File: src/rtl/kanagawa_sim_fifo_pkg.sv
// rtl/kanagawa_sim_fifo_pkg.sv - sizing and pointer helpers shared by the kanagawa sim FIFOs
package kanagawa_sim_fifo_pkg;

    // A single-entry FIFO still needs a one-bit pointer.
    function automatic int ptr_width(input int depth);
        int w;
        w = $clog2(depth);
        return (w < 1) ? 1 : w;
    endfunction

    function automatic int count_width(input int depth);
        return $clog2(depth + 1);
    endfunction

    // Wraps at depth, so depths that are not a power of two work.
    function automatic int wrap_inc(input int ptr, input int depth);
        return (ptr == depth - 1) ? 0 : ptr + 1;
    endfunction

endpackage

File: src/rtl/kanagawa_sim_fifo_storage.sv
// rtl/kanagawa_sim_fifo_storage.sv - unreset DEPTH x WIDTH register array, one write port, async read
module kanagawa_sim_fifo_storage
    import kanagawa_sim_fifo_pkg::*;
#(
    parameter int WIDTH = 32,
    parameter int DEPTH = 8,
    localparam int PW = ptr_width(DEPTH)
) (
    input  logic             clk,
    input  logic             we,
    input  logic [PW-1:0]    waddr,
    input  logic [WIDTH-1:0] wdata,
    input  logic [PW-1:0]    raddr,
    output logic [WIDTH-1:0] rdata
);

    logic [WIDTH-1:0] mem [DEPTH];

    always_ff @(posedge clk) begin
        if (we) begin
            mem[waddr] <= wdata;
        end
    end

    assign rdata = mem[raddr];

endmodule

File: src/rtl/kanagawa_sim_showahead_fifo.sv
// rtl/kanagawa_sim_showahead_fifo.sv - show-ahead FIFO with occupancy, almost-full and sticky error flags
module kanagawa_sim_showahead_fifo
    import kanagawa_sim_fifo_pkg::*;
#(
    parameter int WIDTH = 32,
    parameter int DEPTH = 8,
    parameter int ALMOST_FULL_LEVEL = DEPTH - 1,
    localparam int CW = count_width(DEPTH)
) (
    input  logic             clk,
    input  logic             rst,
    input  logic             wrreq_in,
    input  logic [WIDTH-1:0] data_in,
    output logic             full_out,
    output logic             almost_full_out,
    input  logic             rdreq_in,
    output logic             empty_out,
    output logic [WIDTH-1:0] data_out,
    output logic [CW-1:0]    count_out,
    output logic             overflow_out,
    output logic             underflow_out
);

    localparam int PW = ptr_width(DEPTH);
    localparam logic [CW-1:0] FULL_COUNT = CW'(DEPTH);
    localparam logic [CW-1:0] AF_COUNT   = CW'(ALMOST_FULL_LEVEL);

    if (DEPTH < 2 || ALMOST_FULL_LEVEL < 1 || ALMOST_FULL_LEVEL > DEPTH) begin : g_bad_params
        $fatal(1, "kanagawa_sim_showahead_fifo: need DEPTH>=2 and 1<=ALMOST_FULL_LEVEL<=DEPTH");
    end

    logic [PW-1:0]    wr_ptr;
    logic [PW-1:0]    rd_ptr;
    logic [CW-1:0]    count;
    logic             overflow;
    logic             underflow;
    logic             full;
    logic             empty;
    logic             push_acc;
    logic             pop_acc;
    logic             mem_we;
    logic [WIDTH-1:0] head;

    assign full  = (count == FULL_COUNT);
    assign empty = (count == '0);

    // No full bypass: a pop in the same cycle never makes room for a push.
    assign push_acc = wrreq_in & ~full;
    assign pop_acc  = rdreq_in & ~empty;
    assign mem_we   = push_acc & ~rst;

    always_ff @(posedge clk or posedge rst) begin
        if (rst) begin
            wr_ptr    <= '0;
            rd_ptr    <= '0;
            count     <= '0;
            overflow  <= 1'b0;
            underflow <= 1'b0;
        end else begin
            if (push_acc) begin
                wr_ptr <= PW'(wrap_inc(int'(wr_ptr), DEPTH));
            end
            if (pop_acc) begin
                rd_ptr <= PW'(wrap_inc(int'(rd_ptr), DEPTH));
            end
            case ({push_acc, pop_acc})
                2'b10:   count <= count + 1'b1;
                2'b01:   count <= count - 1'b1;
                default: count <= count;
            endcase
            if (wrreq_in && full) begin
                overflow <= 1'b1;
            end
            if (rdreq_in && empty) begin
                underflow <= 1'b1;
            end
        end
    end

    kanagawa_sim_fifo_storage #(
        .WIDTH(WIDTH),
        .DEPTH(DEPTH)
    ) u_storage (
        .clk  (clk),
        .we   (mem_we),
        .waddr(wr_ptr),
        .wdata(data_in),
        .raddr(rd_ptr),
        .rdata(head)
    );

    assign full_out        = full;
    assign empty_out       = empty;
    assign almost_full_out = (count >= AF_COUNT);
    assign count_out       = count;
    assign overflow_out    = overflow;
    assign underflow_out   = underflow;
    assign data_out        = empty ? '0 : head;

endmodule

File: config.mk
export PLATFORM = asap7
export DESIGN_NAME = kanagawa_sim_showahead_fifo
export DESIGN_NICKNAME = d
export VERILOG_FILES = /design/src/rtl/kanagawa_sim_fifo_pkg.sv /design/src/rtl/kanagawa_sim_fifo_storage.sv /design/src/rtl/kanagawa_sim_showahead_fifo.sv
export SDC_FILE = /design/constraint.sdc
export NUM_CORES = 1
export LEC_CHECK = 0
export BUFFER_PORTS_ARGS = -buffer_cell BUFx2_ASAP7_75t_R
export CORE_MARGIN = 1.5
export CORE_UTILIZATION = 57
export CORNER = TC
export CTS_BUF_LIST = BUFx4_ASAP7_75t_R
export DETAILED_ROUTE_END_ITERATION = 10
export PLACE_DENSITY = 0.88
export SETUP_SLACK_MARGIN = 2.0
export SYNTH_ARGS = -nofsm -noshare
export SYNTH_HDL_FRONTEND = slang
export SYNTH_HIERARCHICAL = 1
export SYNTH_MINIMUM_KEEP_SIZE = 0
export SYNTH_SLANG_ARGS = --single-unit
File: constraint.sdc
# times in ps, capacitances in fF
create_clock -name clk -period 330 [get_ports clk]
set_input_delay 33 -clock clk [delete_from_list [all_inputs] [get_ports clk]]
set_output_delay 33 -clock clk [all_outputs]
set_load 5 [all_outputs]
### Word level (Yosys, flattened, before mapping)

Memories as Yosys holds them, arrays and structs flattened.
Cells that the tools add are included.

| storage, ports and cells | value |
|---|---|
| logic and storage cells | 32 |
| output and inout port bits | 41 |
| bits in writable memories | 256 |
| memories kept | 1 |
| register bits | 12 |

| operators by class | value |
|---|---|
| bitwise logic cells | 6 |
| reduce and logical (&&, ||, !) cells | 4 |
| magnitude comparators | 1 |
| mux-type cells | 6 |
| equal/unequal tests | 5 |
| $add $sub $neg | 4 |

Memory list:

| memory | words | width | rd ports | clocked after Yosys merged registers in | wr ports | RTL line | RTL |
|---|---|---|---|---|---|---|---|
| u_storage.mem | 8 | 32 | 1 | 0 | 1 | kanagawa_sim_fifo_storage.sv:17 | `logic [WIDTH-1:0] mem [DEPTH];` |

Operators by type and width:

| cell | count |
|---|---|
| $mux W32 | 1 |
| $pmux W4 S2 | 1 |
| $add A3 B1 Y3 const B | 2 |
| $eq A3 B1 Y1 const B | 2 |
| $mux W3 | 2 |
| $add A4 B1 Y4 const B | 1 |
| $eq A4 B4 Y1 const B | 1 |
| $ge A4 B3 Y1 const B | 1 |
| $logic_not A4 Y1 | 1 |
| $sub A4 B1 Y4 const B | 1 |
| $and A1 B1 Y1 | 3 |
| $not A1 Y1 | 3 |
| $eq A2 B1 Y1 const B | 1 |
| $eq A2 B2 Y1 const B | 1 |
| $logic_and A1 B1 Y1 | 2 |
| $mux W1 | 2 |
| $reduce_bool A2 Y1 | 1 |

### Logic depth before layout (Yosys ltp)

| logic depth | value |
|---|---|
| depth after elaboration | 6 |
| depth in mapped cells | 9 |
| depth with buffers taken out | 7 |

### Modules after synthesis

Netlist, hierarchy kept.

Modules (own cells, without submodules):

| module | cells each | times used | sequential area each (sq um) | area each (sq um) |
|---|---|---|---|---|
| kanagawa_sim_fifo_storage | 1299 | 1 | 74.650 | 166.460 |
| kanagawa_sim_showahead_fifo | 101 | 1 | 4.549 | 12.495 |

### Least setup slack after synthesis

No wires, ideal clock.

| path | value |
|---|---|
| path kind | register to register |
| from | reg count[0] (netlist: count_out[0]) |
| to | mem u_storage.mem[6][23] |
| path buffers | 2 |
| period minus slack after synthesis | 327.1 ps |
| library setup time | 18.0 ps |
| path slack | 2.9 ps |
| stages on the path, launching flop included | 10 |
| data arrival time | 309.1 ps |
| path through | DFFASRHQNx1 AND3x4 AOI21x1 AND2x2 INVx1 OR4x1 BUFx3 BUFx3 NAND2x1 OA21x2 |

| on the way | value |
|---|---|
| word-level cells in the longest chain between the ends | 6 |

RTL lines:

| element | RTL line | RTL |
|---|---|---|
| start: declaration | kanagawa_sim_showahead_fifo.sv:34 | `logic [CW-1:0] count;` |
| start signal: assignment | kanagawa_sim_showahead_fifo.sv:67 | `2'b10: count <= count + 1'b1;` |
| start signal: assignment | kanagawa_sim_showahead_fifo.sv:68 | `2'b01: count <= count - 1'b1;` |
| start signal: assignment | kanagawa_sim_showahead_fifo.sv:69 | `default: count <= count;` |
| $eq A4 B4 Y1 | kanagawa_sim_showahead_fifo.sv:44 | `assign full = (count == FULL_COUNT);` |
| $not A1 Y1 | kanagawa_sim_showahead_fifo.sv:48 | `assign push_acc = wrreq_in & ~full;` |
| $and A1 B1 Y1 | kanagawa_sim_showahead_fifo.sv:48 |  |
| $and A1 B1 Y1 | kanagawa_sim_showahead_fifo.sv:50 | `assign mem_we = push_acc & ~rst;` |
| net mem_we | kanagawa_sim_showahead_fifo.sv:41 | `logic mem_we;` |
| $mux W1 | kanagawa_sim_fifo_storage.sv:20 | `if (we) begin` |
| $mux W1 (implied by the code) | kanagawa_sim_fifo_storage.sv:21 | `mem[waddr] <= wdata;` |
| end: declaration | kanagawa_sim_fifo_storage.sv:17 |  |

The timed path passes the listed nets, and every way through them passes these cells.

### Worst setup path in the final report

| path | value |
|---|---|
| from | reg rd_ptr[0] |
| to | out data_out[28] |

| on the way | value |
|---|---|
| word-level cells in the longest chain between the ends | 2 |

RTL lines:

| element | RTL line | RTL |
|---|---|---|
| start: declaration | kanagawa_sim_showahead_fifo.sv:33 | `logic [PW-1:0] rd_ptr;` |
| start signal: assignment | kanagawa_sim_showahead_fifo.sv:64 | `rd_ptr <= PW'(wrap_inc(int'(rd_ptr), DEPTH));` |
| $mem_v2 Z8 W32 | n/a |  |
| net head[28] | kanagawa_sim_showahead_fifo.sv:42 | `logic [WIDTH-1:0] head;` |
| $mux W32 | kanagawa_sim_showahead_fifo.sv:98 | `assign data_out = empty ? '0 : head;` |
| end: declaration | kanagawa_sim_showahead_fifo.sv:18 | `output logic [WIDTH-1:0] data_out,` |

The timed path passes the listed nets, and every way through them passes these cells.

==> results.yml <==
finish:
  utilization: 0.676
  drive_gt1_frac: 0.345
  design_area_um2: 210
  nFillCells: 1373
  syn_to_final_growth_pct: 17.1
  mostFrequentLayoutCells: "DFFHQNx1 (256), AO21x1 (231), NOR2x1 (226), BUFx2 (160), NAND2x1 (158)"
  fin_nets: 1663
  final_common_cell: "DFFHQNx1"
  num_antenna_cells: 0
die:
  io_pins: 77
  dieWidth_um: 20.7
  die_area_um2: 429
  initial_utilization: 0.577
  core_area_um2: 310
  die_h_um: 20.7
  std_cell_rows: 65
setup_path:
  ff2ff_setup_slack_ps: -6
  cp_max_fo: 9
  r2r_start: "count_out[2]$_DFFE_PP0P_"
  rr_endpoint: "u_storage/mem[6][25]$_DFFE_PP_"
  rr_worst_depth: 10
  path_class: "reg2out"
  crit_required_ps: 297
  endpoint_kind: "output port"
  arrival_ps: 378
  startpoint_type: "flip-flop"
sta:
  fin_crit_sh: 1.25
  min_period_ps: 411
  skew_ps: 6.61
  grt_setup_unrepaired: "true"
  timing.fmax_mhz: 2430
  report.final.slew_viol_count: 0
  slew_headroom: 0.722
  hold_viol: 0
  tightest_slew_ps: 88.9
  fin_ws_ps: -80.9
  setup_viol: 44
route:
  drtIter0Drc: 355
  drc: 0
  vias: 12900
  dr_wl_m3_um: 1880
  wl_m2_um: 1380
  drtPass1Iterations: 4
  routed_wl_um: 3800
  post_drt_wl_per_cell_um: 2.12
  dr_wl_m4_um: 434
  ant_nets: 0
  viasPerCell: 7.20
min_path:
  min_to: "u_storage/mem[3][9]$_DFFE_PP_"
  min_path_cells: 4
  hp-class: "in2reg"
  hold_start: "data_in[9]"
power:
  p_sw_frac: 0.354
  seqPwrFrac: 0.367
  ir_drop_uv: 7870
  intPower_mw: 4.00
  power_frac_clock: 0.120
  leakagePower_nw: 179
  powerDensity_nw_per_um2: 29500
  switching_power_mw: 2.19
  p_comb_frac: 0.513
logic_synthesis:
  seq_area_frac_synth: 0.443
  synth_cell_types: 27
  synth_comb_area_leader: "simple AND/OR/NAND/NOR gates"
  synth_adder_area_share: 0
  synthSimpleGateAreaFrac: 0.238
  syn_avg_cell_area_um2: 0.128
  ys.warnings.count: 33
  syn_inst: 1400
  synth_compound_area_frac: 0.217
  synth-xor-area-share: 0.00750
  synth.cell_area_um2: 179
  ys_ff_latch: 268
clock_network:
  cts_tree: "built"
  clk_latency_ps: 97
  clock-sinks: 268
  cts_max_level: 2
  root_buffer: "BUFx4"
  clkTransAtPathRegs_ps: 19
  clk_path_buf_depth: 3
  numCtsBuffers: 46
grt:
  grt_usage: 0.0996
  grt-ovfl-total: 0
  grt_max_degree: 41
  grt_pass1_vias: 11800
  grt_pass1_wl_um: 5740
place:
  post_dp_cell_area_um2: 184
  post-dp-hpwl_um: 2030
  gp_congestion: 0.549
  pre_cts_slack_ps: 0.446
  portBuffers: 76
status:
  violations: "negative setup slack"
  status: "finished with violations"
flow_run:
  maxCapViolations: 0
routing by layer:
metal,vias to the layer above,global-route usage,share of wire
M1,5036,-,-
M2,6884,0.231,0.36
M4,123,0.0224,0.11
M3,874,0.207,0.49
M5,2,0.0221,0.027
M6,2,0,0
M7,-,0,0.00026
state kept, by name, summed over array words and instances, names as in the netlist:
name and count:
overflow_out 1, rd_ptr 3, u_storage/mem 256, underflow_out 1, count_out 4, wr_ptr 3
power groups by stage:
stage	sequential, mW	combinational, mW	clock [mW]
after floorplan	2.27	2.37	0
after global placement	2.29	2.63	0
after detailed placement	2.30	2.66	0
after CTS	2.27	2.96	0.738
after global routing	2.30	3.29	0.775
final	2.27	3.17	0.739
synthesized netlist by cell type, drive strengths merged:
cell type	count	area (um2)
AND2	37	3.24
AND3	4	0.467
AND4	6	0.612
AO21	231	20.2
AOI21	1	0.117
BUF	100	10.3
DFFASRHQN	12	4.55
DFFHQN	256	74.6
INV	150	6.60
NAND2	162	14.2
NOR2	227	19.9
OA21	33	3.37
OA211	130	15.2
OR2	2	0.175
OR3	6	0.525
OR4	34	3.47
TIEHI	1	0.0437
XNOR2	8	1.34
timing repair:
action	in CTS	in global routing
hold buffers	101	12
gates resized for setup	84	100
pin swaps	2	9
hold endpoints to repair	273	42
setup buffers	4	8
endpoints found under the setup margin	41	70
cloned	14	10
kinds of logic after synthesis:
kind of cell,Yosys count
DFF,268
AOI/OAI and AO/OA,395
and+or+nand+nor,478
other,1
xor gates and xnor gates,8
buffers and inverters,250
cell type report:
cell class	instances	area, um2	share of cell area
Tap cell	130	3.79	0.0181
Clock buffer	68	6.94	0.0331
Timing Repair inverter	3	0.379	0.00181
Clock inverter	17	1.08	0.00515
Multi-Input combinational cell	881	83.1	0.397
Inverter	150	6.79	0.0324
Sequential cell	268	79.2	0.378
Timing Repair Buffer	265	27.6	0.132
Tie cell	12	0.525	0.00251
metrics by stage:
step           hold slack [ps]  instances  power [mW]  TNS (ps)
6_report                  2.28       1794        6.19     -2398
5_1_grt                  -1.26       1794        6.37     -2855
4_1_cts                0.00803       1764        5.97     -2266
3_5_place_dp              63.7       1560        4.96         0
3_3_place_gp              63.2       1560        4.93         0
2_1_floorplan             37.8       1411        4.64         0
worst max path at each step:
stage                                endpoint                     start  cells after the start  slack, ps
4_1_cts                           data_out[2]     rd_ptr[0]$_DFFE_PP0P_                      8        -75
3_5_place_dp   u_storage/mem[6][12]$_DFFE_PP_  count_out[1]$_DFFE_PP0P_                      8        0.4
3_3_place_gp   u_storage/mem[6][16]$_DFFE_PP_  count_out[1]$_DFFE_PP0P_                      8          8
6_report                         data_out[28]     rd_ptr[0]$_DFFE_PP0P_                      8        -81
5_1_grt                          data_out[28]     rd_ptr[0]$_DFFE_PP0P_                      8        -90
2_1_floorplan  u_storage/mem[6][23]$_DFFE_PP_  count_out[0]$_DFFE_PP0P_                      9          3
worst max-delay path, cell delays in order, from the launching register on:
cell	delay, ps
DFFASRHQNx1	62
BUFx6f	32
INVx8	20
BUFx6f	25
NAND2x1	9
OA211x2	37
OR4x1	43
AND2x2	25
BUFx3	23
Power figures use the tool's default switching activity.
